===== config.mk =====
export PLATFORM = asap7
export DESIGN_NAME = vedic_seq_mul8
export DESIGN_NICKNAME = d
export VERILOG_FILES = /design/src/rtl/vedic_seq_mul8.sv
export SDC_FILE = /design/constraint.sdc
export NUM_CORES = 1
export LEC_CHECK = 0
export BUFFER_PORTS_ARGS = -buffer_cell BUFx2_ASAP7_75t_R
export CORE_MARGIN = 1
export CORE_UTILIZATION = 56
export CORNER = TC
export DETAILED_ROUTE_END_ITERATION = 10
export GPL_TIMING_DRIVEN = 0
export PLACE_DENSITY = 0.83
export SYNTH_ARGS = -nofsm -noshare
export SYNTH_HDL_FRONTEND = slang
export SYNTH_HIERARCHICAL = 1
export SYNTH_MINIMUM_KEEP_SIZE = 0
export SYNTH_SLANG_ARGS = --single-unit

===== constraint.sdc =====
# times in ps, capacitances in fF
create_clock -name clk -period 880 [get_ports clk]
set_clock_uncertainty 5 [all_clocks]
set_input_delay 0 -clock clk [delete_from_list [all_inputs] [get_ports clk]]
set_output_delay 0 -clock clk [all_outputs]
set_load 0.5 [all_outputs]

===== src/rtl/vedic_seq_mul8.sv =====
// Sequential OP_W x OP_W multiplier that reuses one 4x4 Vedic core over all nibble pairs.
// Define VEDIC_SEQ_BACK2BACK_EN to let DONE hand off directly to CALC (no bubble cycle).

module vedic2mul (
    input  logic [1:0] a,
    input  logic [1:0] b,
    output logic [3:0] p
);
    logic cross_lo;
    logic cross_hi;
    logic carry;

    always_comb begin
        cross_lo = a[1] & b[0];
        cross_hi = a[0] & b[1];
        carry    = cross_lo & cross_hi;
        p[0]     = a[0] & b[0];
        p[1]     = cross_lo ^ cross_hi;
        p[2]     = (a[1] & b[1]) ^ carry;
        p[3]     = (a[1] & b[1]) & carry;
    end
endmodule

module vedic4mul (
    input  logic [3:0] a,
    input  logic [3:0] b,
    output logic [7:0] p
);
    logic [3:0] q_ll;
    logic [3:0] q_hl;
    logic [3:0] q_lh;
    logic [3:0] q_hh;
    logic [5:0] s_mid;
    logic [3:0] s_top;

    vedic2mul u_ll (.a(a[1:0]), .b(b[1:0]), .p(q_ll));
    vedic2mul u_hl (.a(a[3:2]), .b(b[1:0]), .p(q_hl));
    vedic2mul u_lh (.a(a[1:0]), .b(b[3:2]), .p(q_lh));
    vedic2mul u_hh (.a(a[3:2]), .b(b[3:2]), .p(q_hh));

    // Crosswise partials land at weight 4; s_top cannot overflow since the product fits 8 bits.
    always_comb begin
        s_mid  = {2'b00, q_hl} + {2'b00, q_lh} + {4'b0000, q_ll[3:2]};
        s_top  = q_hh + s_mid[5:2];
        p      = {s_top, s_mid[1:0], q_ll[1:0]};
    end
endmodule

module vedic_seq_mul8 #(
    parameter int unsigned OP_W = 8
) (
    input  logic              clk,
    input  logic              rst_n,
    input  logic              in_valid,
    output logic              in_ready,
    input  logic [OP_W-1:0]   a,
    input  logic [OP_W-1:0]   b,
    output logic              out_valid,
    input  logic              out_ready,
    output logic [2*OP_W-1:0] p,
    output logic              busy
);
    localparam int unsigned NIB   = OP_W / 4;
    localparam int unsigned PAIRS = NIB * NIB;
    localparam int unsigned KW    = (PAIRS > 1) ? $clog2(PAIRS) : 1;
    localparam int unsigned AW    = 2 * OP_W;

    typedef enum logic [1:0] {StIdle, StCalc, StDone} state_e;

    state_e          state_q, state_d;
    logic [OP_W-1:0] ra_q, ra_d;
    logic [OP_W-1:0] rb_q, rb_d;
    logic [AW-1:0]   acc_q, acc_d;
    logic [AW-1:0]   p_q, p_d;
    logic [KW-1:0]   k_q, k_d;

    logic            accept;
    logic            last_pair;
    int unsigned     idx_i;
    int unsigned     idx_j;
    logic [3:0]      nib_a;
    logic [3:0]      nib_b;
    logic [7:0]      prod8;
    logic [AW-1:0]   prod_ext;
    logic [AW-1:0]   sum;

    vedic4mul u_core (.a(nib_a), .b(nib_b), .p(prod8));

    always_ff @(posedge clk or negedge rst_n) begin
        if (!rst_n) begin
            state_q <= StIdle;
            ra_q    <= '0;
            rb_q    <= '0;
            acc_q   <= '0;
            p_q     <= '0;
            k_q     <= '0;
        end else begin
            state_q <= state_d;
            ra_q    <= ra_d;
            rb_q    <= rb_d;
            acc_q   <= acc_d;
            p_q     <= p_d;
            k_q     <= k_d;
        end
    end

    always_comb begin
        idx_i     = 32'(k_q) % NIB;
        idx_j     = 32'(k_q) / NIB;
        nib_a     = ra_q[4*idx_i +: 4];
        nib_b     = rb_q[4*idx_j +: 4];
        prod_ext  = '0;
        prod_ext[7:0] = prod8;
        sum       = acc_q + (prod_ext << (4 * (idx_i + idx_j)));
        last_pair = (k_q == KW'(PAIRS - 1));
        accept    = in_valid & in_ready;
    end

    always_comb begin
        state_d = state_q;
        ra_d    = ra_q;
        rb_d    = rb_q;
        acc_d   = acc_q;
        p_d     = p_q;
        k_d     = k_q;
        unique case (state_q)
            StIdle: begin
                if (accept) begin
                    state_d = StCalc;
                end
            end
            StCalc: begin
                acc_d = sum;
                k_d   = k_q + KW'(1);
                if (last_pair) begin
                    p_d     = sum;
                    state_d = StDone;
                end
            end
            StDone: begin
                if (out_ready) begin
                    state_d = accept ? StCalc : StIdle;
                end
            end
            default: state_d = StIdle;
        endcase
        if (accept) begin
            ra_d  = a;
            rb_d  = b;
            acc_d = '0;
            k_d   = '0;
        end
    end

    always_comb begin
`ifdef VEDIC_SEQ_BACK2BACK_EN
        in_ready  = (state_q == StIdle) | ((state_q == StDone) & out_ready);
`else
        in_ready  = (state_q == StIdle);
`endif
        out_valid = (state_q == StDone);
        busy      = (state_q != StIdle);
        p         = p_q;
    end
endmodule


Word-level counts from Yosys, hierarchy flattened
Index checks and enable logic that the tools add are counted.
Widths: inputs -> output; s select.
{"block": "totals", "register_bits": 52, "output_inout_bits": 19, "inputBits": 20}
{"block": "op_classes", "n_reduce_logical": 5, "n_eq_ne": 6, "bitwise_logic": 33, "mux": 9, "shift": 3, "n_addsub": 6}
{"op": "$mux 16", "count": 2}
{"op": "$and 1x1->1", "count": 25}
{"op": "$add 16x16->16", "count": 1}
{"op": "$shiftx 8x4->4", "count": 2}
{"op": "$shl 8x4->16", "count": 1}
{"op": "$mux 2", "count": 5}
{"op": "$xor 1x1->1", "count": 8}
{"op": "$add 6x2->6", "count": 1}
{"op": "$pmux 2 s3", "count": 1}
{"op": "$add 4x4->5", "count": 1}
{"op": "$add 4x4->4", "count": 1}
{"op": "$eq 2x2->1 const B", "count": 2}
{"op": "$ne 2x1->1 const B", "count": 2}
{"op": "$reduce_bool 2->1", "count": 2}
{"op": "$reduce_and 3->1", "count": 1}
{"op": "$add 1x1->2", "count": 1}
{"op": "$add 2x1->2 const B", "count": 1}
{"op": "$eq 2x1->1 const B", "count": 1}
{"op": "$logic_not 2->1", "count": 1}
{"op": "$ne 2x2->1 const B", "count": 1}
{"op": "$reduce_and 2->1", "count": 1}
{"op": "$mux 1", "count": 1}

Logic depth before layout (Yosys ltp)
Gate-level depths: netlist (run 1).
{"block": "depth", "ltp_word": 11, "depth_mapped": 25, "depth_no_buf": 21}

Cells and area by module
The synthesis (run 1) kept the hierarchy.
{"module": "vedic_seq_mul8", "area_per_inst_um2": 61.455, "n_inst": 1, "seq_area_each_um2": 19.712, "cells_per_inst": 461}
{"module": "vedic4mul", "area_per_inst_um2": 4.039, "n_inst": 1, "seq_area_each_um2": 0.000, "cells_per_inst": 32}
{"module": "vedic2mul", "area_per_inst_um2": 0.758, "n_inst": 4, "seq_area_each_um2": 0.000, "cells_per_inst": 7}

Worst setup path after synthesis (run 1)
No wires, ideal clock.
{"block": "synth_timing", "kind": "reg2reg", "from": "reg k_q[0]", "to": "reg p_q[15] (netlist: p[15])", "setup_time_ps": 28.1, "slack_ps": -45.9, "required_ps": 846.9, "arrival_ps": 892.8, "path_stages_with_launch": 26, "period_less_slack_ps": 925.9, "n_path_buf": 4, "path_cell_list": "DFFASRHQNx1 > BUFx3 > BUFx2 > AND2x2 > AOI21x1 > AND2x2 > XNOR2x2 > INVx1 > FAx1 > NAND2x1 > FAx1 > NAND2x1 > FAx1 > FAx1 > XNOR2x2 > XNOR2x1 > BUFx2 > NAND2x1 > OA211x2 > OR2x2 > BUFx2 > XOR2x2 > AND3x1 > AOI221x1 > OA211x2 > AOI211x1"}
{"element": "from (decl)", "line_no": "75", "source": "logic [KW-1:0] k_q, k_d;"}
{"element": "from (signal assigned)", "line_no": "103", "source": "k_q <= k_d;"}
{"element": "$shiftx 8x4->4", "line_no": "110", "source": "nib_a = ra_q[4*idx_i +: 4];"}
{"element": "net nib_a[2]", "line_no": "81", "source": "logic [3:0] nib_a;"}
{"element": "$and 1x1->1", "line_no": "15", "source": "cross_hi = a[0] & b[1];"}
{"element": "$xor 1x1->1", "line_no": "18", "source": "p[1] = cross_lo ^ cross_hi;"}
{"element": "net u_core.q_hl[1]", "line_no": "30", "source": "logic [3:0] q_hl;"}
{"element": "$add 4x4->5", "line_no": "43", "source": "s_mid = {2'b00, q_hl} + {2'b00, q_lh} + {4'b0000, q_ll[3:2]};"}
{"element": "$add 6x2->6", "line_no": "43"}
{"element": "$add 4x4->4", "line_no": "44", "source": "s_top = q_hh + s_mid[5:2];"}
{"element": "net prod8[7]", "line_no": "83", "source": "logic [7:0] prod8;"}
{"element": "$shl 8x4->16", "line_no": "114", "source": "sum = acc_q + (prod_ext << (4 * (idx_i + idx_j)));"}
{"element": "$add 16x16->16", "line_no": "114"}
{"element": "to (signal assigned)", "line_no": "102", "source": "p_q <= p_d;"}
{"element": "to (decl)", "line_no": "74", "source": "logic [AW-1:0] p_q, p_d;"}
The timed path passes the listed nets, and every way through them passes these cells.
A chain may end at the register's enable or synchronous reset.

Worst setup path after layout (run 1)
{"block": "layout_timing", "from": "reg k_q[1]", "to": "reg p_q[14] (netlist: p[14])"}
{"element": "$shiftx 8x4->4", "line_no": "111", "source": "nib_b = rb_q[4*idx_j +: 4];"}
{"element": "net nib_b[1]", "line_no": "82", "source": "logic [3:0] nib_b;"}
{"element": "$and 1x1->1", "line_no": "15"}
{"element": "$xor 1x1->1", "line_no": "18"}
{"element": "net u_core.q_hl[1]", "line_no": "30"}
{"element": "$add 4x4->5", "line_no": "43"}
{"element": "$add 6x2->6", "line_no": "43"}
{"element": "$add 4x4->4", "line_no": "44"}
{"element": "net prod8[7]", "line_no": "83"}
{"element": "$shl 8x4->16", "line_no": "114"}
{"element": "$add 16x16->16", "line_no": "114"}
The timed path passes the listed nets, and every way through them passes these cells.

==> metrics, run 1 <==
FFs w/ async S/R, synth 1.00; Most used DFF post-synth DFFASRHQNx1; drc violations 0; I/O Buffers 38; drt wl/cell 1.95 µm; number of synthesized register bits between 50 and 60; CTS root buffer BUFx4; final wirelength 1.51 mm; vias in the first global route 5,240; CP required 919 ps; final setup fails 0; Congestion Overflow GR 0; largest net degree at the start of global routing 34; Die Ht 13.1 µm; number of I/O pins 39; placed cell count 690; area grow syn2layout 20.7%; H-tree Lvls 2; total number of vias 5,420; synth warn 37; register area share after synthesis 0.288; DR vias/cell between 7 and 8; post-route ant nets 0; Pre-antenna DRT Iters 6; CTS Buffer Depth 2; slew of the pin with the lowest slew margin 157 ps; Critical Path Source Type register; CP max FO 10; post-synth top area cell DFFASRHQNx1; share of cells above drive strength 1 0.438; n_diodes 0; Clk Latency, worst-skew pair 62 ps; gp weighted congestion 0.608; die area 171 µm²; RSZ-0062 raised after global routing false; nets@finish around 720; crit path kind register to register; Slew Limit Fails 0; Num CTS Buffers 5; WP data arrival between 800 and 900 ps; Syn Inst Count roughly 520; Die W 13.1 µm; Placed Area 76.5 µm²; minimum clock period 856 ps; GRT Overall Usage 0.113; hpwl dp ~1.1 mm; status completed; core region area 119 µm²; Yosys top cell area share 0.288; Max Fclk approximately 1.2 GHz; mean post-synth cell area 0.132 µm²; top cells by area, synth DFFASRHQNx1, XNOR2x2, AO21x1, AND2x2, NAND2x1; CP endpoint kind register; CTS Sinks between 50 and 60; Starting Density 0.576; max capacitance violation total 0; fillcell total 597; Hold WC Path Type input pin to register; post-route cell area 82.7 µm²; first-pass GRT wire length 2.47 mm; clock slew at reported path FFs 28 ps; Final Hold Fails 0; final std cells w/o fill 771; DRT iter0 DRCs between 150 and 200; Unique masters post-synth 43; CTS tree done; fin crit share 0.973; Site Rows 40; Relative slew margins 0.510; Mapped Area between 60 and 70 µm²
==> registers in the layout, indices dropped and copies added (netlist names) <==
name     count
p           16
rb_q         8
ra_q         8
state_q      2
k_q          2
acc_q       16
==> cells in the final DEF, fill, tap and decap left out, types with 7 or more instances in the layout <==
cell,instances
XNOR2x2,28
AND3x1,12
BUFx3,12
AND2x4,8
BUFx2,126
OR2x2,15
NOR2x1,31
AOI21x1,19
NAND2x1,34
AOI211x1,7
OA211x2,13
DFFASRHQNx1,52
OAI21x1,13
AND2x2,38
AOI22x1,8
MAJx2,7
INVx1,47
OR3x1,12
AO21x1,45
OA21x2,21
AO221x1,11
TIEHIx1,52
AND4x1,10
==> through the flow <==
step | setup slack [ps] | hold WS (ps) | utilization | setup TNS, ps
global placement | -60.9 | 19.5 | 0.643 | -617
detailed placement | -79.0 | 19.8 | 0.643 | -860
global route | 3.95 | 1.84 | 0.695 | 0
floorplan | -4.08 | -26.2 | - | -4.08
finish | 24.1 | 1.90 | 0.695 | 0
CTS | 9.40 | 0.0167 | 0.694 | 0
==> area by class of cell <==
type                            count  area (µm²)  area share
Multi-Input combinational cell    388        44.4       0.537
Sequential cell                    52        19.7       0.238
Timing Repair Buffer              111        8.18      0.0989
Buffer                             30        2.76      0.0333
Tap cell                           80        2.33      0.0282
Tie cell                           52        2.27      0.0275
Inverter                           50        2.25      0.0271
Clock buffer                        8       0.831      0.0100
==> kinds of logic (layout without fill, tap and decap cells) <==
| kind of cell | Yosys count | count (layout) | share of synthesized area |
|---|---|---|---|
| buffers and inverters | 80 | 199 | 0.0670 |
| AO/OA/AOI/OAI | 160 | 160 | 0.283 |
| XOR/XNOR | 37 | 37 | 0.0872 |
| adder cells (fa/ha/maj) | 13 | 13 | 0.0313 |
| AND/OR/NAND/NOR | 178 | 178 | 0.243 |
| flip-flops | 52 | 52 | 0.288 |
| other | 1 | 52 | 0.000638 |
==> cell usage after synthesis, types with 12 or more instances <==
cell type and number:
AND3x1 13, BUFx2 25, NOR2x1 31, DFFASRHQNx1 52
XNOR2x2 28, AOI21x1 19, OR3x1 12, AO21x1 45
OR2x2 15, NAND2x1 34, AND2x2 40, OAI21x1 13
INVx1 49, OA21x2 21, OA211x2 13
==> path summary, 6_finish.rpt <==
path / from / end / slack, ps / cells after the start
setup / recovery: k_q[1] / p[14] / 24 / 27
hold / removal: b[7] / rb_q[7] / 2 / 5
setup reg to reg: k_q[1] / p[14] / 24 / 27
hold reg to reg: p[15] / p[15] / 58 / 1
max in group asynchronous: rst_n / rb_q[0] / 810 / 5
min in group asynchronous: rst_n / rb_q[5] / 6 / 5
==> worst max-delay path, stage by stage, from the launching register on <==
cell	delay [ps]
DFFASRHQNx1	69
BUFx6f	29
BUFx3	30
AND2x2	27
AOI21x1	28
AND2x2	30
XNOR2x2	36
INVx2	10
FAx1	42
BUFx3	25
NAND2x1	13
FAx1	46
BUFx3	25
NAND2x1	16
FAx1	26
FAx1	30
XNOR2x2	42
XNOR2x1	13
BUFx3	27
NAND2x1	10
OA211x2	39
OR2x2	26
BUFx6f	20
XOR2x2	45
AND4x1	34
AND5x1	41
OR3x1	27
AO31x2	23
==> per-layer routing <==
| metal | up-vias | track usage | wire [µm] | share of wire |
|---|---|---|---|---|
| M7 | - | 0 | 0 | 0 |
| M6 | 0 | 0 | 0 | 0 |
| M5 | 2 | 0.0261 | 30 | 0.020 |
| M4 | 34 | 0.0298 | 152 | 0.10 |
| M3 | 352 | 0.251 | 809 | 0.54 |
| M2 | 2957 | 0.240 | 514 | 0.34 |
| M1 | 2075 | - | - | - |
==> what timing repair did <==
action                     4_1_cts  5_1_grt
setup endpoints to repair       16       10
hold endpoints to repair        70        0
pin swaps                        2        1
hold buffers                    67        0
setup buffers                    4        2
gates resized for setup          0        1
Power of run 1 is not shown: default switching activity piles up to over one toggle a cycle in this logic, so the estimate is an artifact.
==> inputs of run 2 (changes only) <==
--- a/config.mk
+++ b/config.mk
@@ -7,13 +7,13 @@
 export LEC_CHECK = 0
 export BUFFER_PORTS_ARGS = -buffer_cell BUFx2_ASAP7_75t_R
 export CORE_MARGIN = 1
-export CORE_UTILIZATION = 56
+export CORE_UTILIZATION = 55
 export CORNER = TC
 export DETAILED_ROUTE_END_ITERATION = 10
+export GPL_ROUTABILITY_DRIVEN = 0
 export GPL_TIMING_DRIVEN = 0
-export PLACE_DENSITY = 0.83
+export PLACE_DENSITY = 0.82
 export SYNTH_ARGS = -nofsm -noshare
 export SYNTH_HDL_FRONTEND = slang
-export SYNTH_HIERARCHICAL = 1
-export SYNTH_MINIMUM_KEEP_SIZE = 0
 export SYNTH_SLANG_ARGS = --single-unit
+export TNS_END_PERCENT = 100
==> run 2 against run 1 <==
The flow now finishes with violations (hold timing). Non-clock buffer count is 9 higher. Synthesized area is 13% lower. Worst hold slack worse by 9.7 ps. Count of clock-buffer cells in the layout is 3 lower. First-iteration DRC count is 49% lower. Worst setup slack worse by 1.6 ps. Critical endpoint is now acc_q[15]. Design area is 9.1% lower.
==> metrics, run 2 <==
total number of vias 4,895 (was 5,420); Worst Path Buf+Inv 4 (was 7); failing checks hold timing; largest net degree at the start of global routing 53 (was 34); CP max stage cell DFFASRHQNx1 (unchanged); Starting Density 0.561 (was 0.576); DRT iter0 DRCs 88 (was 174); vias in the first global route 4,389 (was 5,240); core region area 106 µm² (was 119 µm²); area grow syn2layout 26.7% (was 20.7%); WL M3 734 µm (was 809 µm); Pre-antenna DRT Iters 4 (was 6); Site Rows 38 (was 40); WP data arrival 895 ps (about the same); CP max FO 5 (was 10); minimum clock period 857 ps (was 856 ps); Post-synth top cells DFFASRHQNx1, INVx1, AO21x1, NOR2x1, NAND2x1 (was DFFASRHQNx1, INVx1, AO21x1, AND2x2, NAND2x1); drt wl/cell 1.86 µm (was 1.95 µm); top cells by area, synth DFFASRHQNx1, AO21x1, XNOR2x2, NOR2x1, NAND2x1 (was DFFASRHQNx1, XNOR2x2, AO21x1, AND2x2, NAND2x1); fin crit share 0.974 (was 0.973); Final Hold Fails 12 (was 0); CP endpoint kind register (unchanged); Yosys top cell area share 0.332 (was 0.288); CTS tree done (unchanged); DR vias/cell 6.88 (was 7.03); Max Fclk 1.17 GHz (about the same); register area share after synthesis 0.332 (was 0.288); commonest non-fill, non-tap cell in the layout BUFx2 (unchanged); Hold WC Path Type input pin to asynchronous set/reset pin (was input pin to register); post-synth top area cell DFFASRHQNx1 (unchanged); Num CTS Buffers 5 (unchanged); crit path kind register to register (unchanged); nets@finish 663 (was 716); slew of the pin with the lowest slew margin 243 ps (was 157 ps); sequential cell area 19.7 µm² (unchanged); H-tree Lvls 2 (unchanged); clock slew at reported path FFs 55 ps (was 28 ps); first-pass GRT wire length 2.08 mm (was 2.47 mm); drc violations 0 (unchanged); hpwl dp 897 µm (was 1.06 mm); n_diodes 0 (unchanged); GRT Overall Usage 0.106 (was 0.113); Relative slew margins 0.240 (was 0.510); area of the multi-input gates 36.2 µm² (was 44.4 µm²); Congestion Overflow GR 0 (unchanged); number of synthesized register bits 52 (unchanged); mean post-synth cell area 0.134 µm² (was 0.132 µm²); commonest cells after routing, fill and taps aside BUFx2, DFFASRHQNx1, TIEHIx1 (unchanged); max capacitance violation total 0 (unchanged); highest routed metal layer M5; Critical Path Source Type register (unchanged); number of I/O pins 39 (unchanged); synth warn 1 (was 37); CTS Buffer Depth 2 (unchanged); Clk Latency, worst-skew pair 65 ps (was 62 ps); CTS Sinks 52 (unchanged); final wirelength 1.32 mm (was 1.51 mm); FFs w/ async S/R, synth 1.00 (unchanged); status finished with violations (was completed); Util after Layout 0.711 (was 0.695); Most used DFF post-synth DFFASRHQNx1 (unchanged); M4 WL post-DR 140 µm (was 152 µm); Mapped Area 59.4 µm² (was 68.5 µm²); fillcell total 484 (was 597); Slew Limit Fails 0 (unchanged); Die Ht 12.4 µm (was 13.1 µm); final setup fails 0 (unchanged); WHS -7.81 ps (was 1.90 ps); I/O Buffers 38 (unchanged); die area 153 µm² (was 171 µm²); Unique masters post-synth 43 (unchanged); delay of the slowest critical-path stage 72 ps (was 69 ps); Syn Inst Count 443 (was 521); share of cells above drive strength 1 0.444 (was 0.438); M2 WL 422 µm (was 514 µm); CP required 917 ps (was 919 ps); CTS root buffer BUFx2 (was BUFx4); CP top delay family compound AO/OA/AOI/OAI gates (was simple AND/OR/NAND/NOR gates); most common cell in the synthesized netlist DFFASRHQNx1 (unchanged); post-route ant nets 0 (unchanged); Die W 12.4 µm (was 13.1 µm)
==> run 2: cell count changes after synthesis, sizes merged, moves of 6 or more <==
cell and change:
BUF -13, OR3 +10, AOI22 -6, AND3 -7, AO221 -9, AOI21 -6
AND2 -18, XNOR2 -6
==> run 2: repair_timing <==
action,4_1_cts,5_1_grt
pin swaps,5,22
gates resized for setup,3,7
hold buffers,73,0
endpoints found under the hold margin,70,0
setup buffers,6,16
setup endpoints to repair,10,4
==> run 2: path summary, 6_finish.rpt <==
path,from,slack [ps],end,depth (start not counted)
worst min register to register,acc_q[12],57,acc_q[12],1
min in group clk,in_valid,6,state_q[0],5
worst min-delay path,rst_n,-8,p[7],3
max in group asynchronous,rst_n,816,rb_q[5],3
worst max-delay path,k_q[0],23,acc_q[15],25
worst max register to register,k_q[0],23,acc_q[15],25
==> run 2: final cells by class <==
type	instances	share of cell area
Tie cell	52	0.0302
Sequential cell	52	0.262
Timing Repair Buffer	133	0.135
Buffer	17	0.0217
Multi-Input combinational cell	327	0.482
Clock buffer	5	0.00484
Clock inverter	3	0.00717
Tap cell	76	0.0295
Inverter	46	0.0281
==> run 2: worst min-delay path: stages <==
cell and delay, ps:
BUFx2 13, BUFx2 16, BUFx2 83
==> run 2: cell families after synthesis <==
group,count (synthesis),synth area share
adders and majority gates,16,0.0464
AOI/OAI and AO/OA,131,0.250
and+or+nand+nor,148,0.224
other,1,0.000737
DFF,52,0.332
buffers and inverters,63,0.0597
xor gates and xnor gates,32,0.0877
==> run 2: through the flow <==
stage	instances	hold slack (ps)	TNS (ps)	setup slack [ps]	instance area (µm²)
final	711	-7.81	0	22.6	75.2
after global routing	711	2.39	-3.32	-2.93	75.2
after CTS	695	1.86	0	1.07	73.5
after detailed placement	608	19.7	-291	-72.4	66.6
after global placement	608	19.5	-241	-64.5	66.6
after floorplan	494	-26.2	0	12.2	61.6
==> run 2: routing by layer <==
metal | vias up | GRT usage
M7 | - | 0
M6 | 0 | 0
M5 | 0 | 0.0188
M4 | 30 | 0.0237
M3 | 336 | 0.246
M2 | 2708 | 0.222
M1 | 1821 | -
Power of run 2 is left out for the same reason.
==> inputs of run 3 (changes only) <==
--- a/config.mk
+++ b/config.mk
@@ -12,7 +12,8 @@
 export DETAILED_ROUTE_END_ITERATION = 10
 export GPL_ROUTABILITY_DRIVEN = 0
 export GPL_TIMING_DRIVEN = 0
-export PLACE_DENSITY = 0.82
+export PLACE_DENSITY = 0.79
+export RECOVER_POWER = 25
 export SYNTH_ARGS = -nofsm -noshare
 export SYNTH_HDL_FRONTEND = slang
 export SYNTH_SLANG_ARGS = --single-unit
==> run 3 against run 2 <==
The run still ends with hold timing unresolved. Register-to-register slack got worse by 2 ps. Non-clock buffer count is 9 lower. Cell count fell by 1.3%. Fmax fell by 0.24%. Critical path type unchanged. Critical endpoint unchanged. Largest cell class unchanged.
==> metrics, run 3 (synthesized netlist as in run 2, its figures left out) <==
drc violations 0 (unchanged); minimum clock period 860 ps (was 857 ps); first-pass GRT wire length 2.06 mm (was 2.08 mm); CP max stage cell DFFASRHQNx1 (unchanged); CTS root buffer BUFx2 (unchanged); Slew Limit Fails 0 (unchanged); area grow syn2layout 24.5% (was 26.7%); DRT iter0 DRCs 138 (was 88); Starting Density 0.561 (unchanged); Pre-antenna DRT Iters 4 (unchanged); Max Fclk 1.16 GHz (was 1.17 GHz); CP required 918 ps (was 917 ps); CTS tree done (unchanged); Num CTS Buffers 5 (unchanged); max capacitance violation total 0 (unchanged); delay of the slowest critical-path stage 71 ps (was 72 ps); Worst Path Buf+Inv 4 (unchanged); Die Ht 12.4 µm (unchanged); final wirelength 1.24 mm (was 1.32 mm); Die W 12.4 µm (unchanged); WHS -7.78 ps (was -7.81 ps); crit path kind register to register (unchanged); CP max FO 6 (was 5); WP data arrival 897 ps (was 895 ps); Congestion Overflow GR 0 (unchanged); drt wl/cell 1.77 µm (was 1.86 µm); status finished with violations (unchanged); slew of the pin with the lowest slew margin 233 ps (was 243 ps); DR vias/cell 6.77 (was 6.88); H-tree Lvls 2 (unchanged); Critical Path Source Type register (unchanged); Hold WC Path Type input pin to asynchronous set/reset pin (unchanged); fin crit share 0.977 (was 0.974); CTS Buffer Depth 2 (unchanged); core region area 106 µm² (unchanged); Final Hold Fails 8 (was 12); n_diodes 0 (unchanged); CTS Sinks 52 (unchanged); total number of vias 4,755 (was 4,895); share of cells above drive strength 1 0.431 (was 0.444); hpwl dp 872 µm (was 897 µm); GRT Overall Usage 0.103 (was 0.106); number of I/O pins 39 (unchanged); nets@finish 654 (was 663); fillcell total 506 (was 484); CP top delay family compound AO/OA/AOI/OAI gates (unchanged); Site Rows 38 (unchanged); Relative slew margins 0.271 (was 0.240); CP endpoint kind register (unchanged); failing checks hold timing (unchanged); post-route ant nets 0 (unchanged); largest net degree at the start of global routing 53 (unchanged); Clk Latency, worst-skew pair 64 ps (was 65 ps); Util after Layout 0.698 (was 0.711); clock slew at reported path FFs 56 ps (was 55 ps); final setup fails 0 (unchanged); I/O Buffers 38 (unchanged); commonest non-fill, non-tap cell in the layout BUFx2 (unchanged); commonest cells after routing, fill and taps aside BUFx2, DFFASRHQNx1, TIEHIx1 (unchanged); vias in the first global route 4,345 (was 4,389); die area 153 µm² (unchanged)
run 3: worst paths after layout:
kind                           start         end  slack (ps)  cells past startpoint
max reg2reg                   k_q[1]   acc_q[15]          20                     25
max in group asynchronous      rst_n   acc_q[10]         818                      3
max                           k_q[1]   acc_q[15]          20                     25
min reg2reg                acc_q[12]   acc_q[12]          57                      1
min                            rst_n        p[2]          -8                      3
min in group clk            in_valid  state_q[0]           6                      5
run 3: area by class of cell:
class                           count  area [µm²]  area share
Inverter                           46        2.07      0.0280
Sequential cell                    52        19.7       0.267
Tie cell                           52        2.27      0.0308
Clock buffer                        5       0.365     0.00493
Multi-Input combinational cell    327        36.1       0.488
Buffer                             17        1.52      0.0205
Timing Repair Buffer              124        9.35       0.126
Clock inverter                      3       0.321     0.00434
Tap cell                           76        2.22      0.0300
run 3: repair_timing:
action / CTS / global route
hold buffers: 73 / 0
resized for setup: 2 / 1
setup buffers: 5 / 8
endpoints found under the hold margin: 70 / 0
pin swaps: 5 / 10
endpoints found under the setup margin: 10 / 4
run 3: tightest hold or removal path: stages:
cell and delay, ps:
BUFx2 13, BUFx2 16, BUFx2 86
run 3: metal layers:
metal	vias up	share of wire	routed length (µm)	global-route usage
M3	303	0.55	684	0.231
M4	26	0.097	121	0.0226
M5	0	0.018	22	0.0193
M6	0	0	0	0
M2	2622	0.33	415	0.228
M1	1804	-	-	-
M7	-	0	0	0
run 3: metrics by stage:
step / worst slack (ps) / cell area (µm²) / hold WS, ps / TNS, ps / instances
after floorplan: 12.2 / 61.6 / -26.2 / 0 / 494
after global placement: -65.3 / 66.6 / 19.5 / -252 / 608
after detailed placement: -69.5 / 66.6 / 19.7 / -274 / 608
after CTS: 2.20 / 73.2 / 0.900 / 0 / 694
after global routing: -5.07 / 73.9 / 0.590 / -8.07 / 702
final: 20.5 / 73.9 / -7.78 / 0 / 702
Power of run 3 is left out for the same reason.
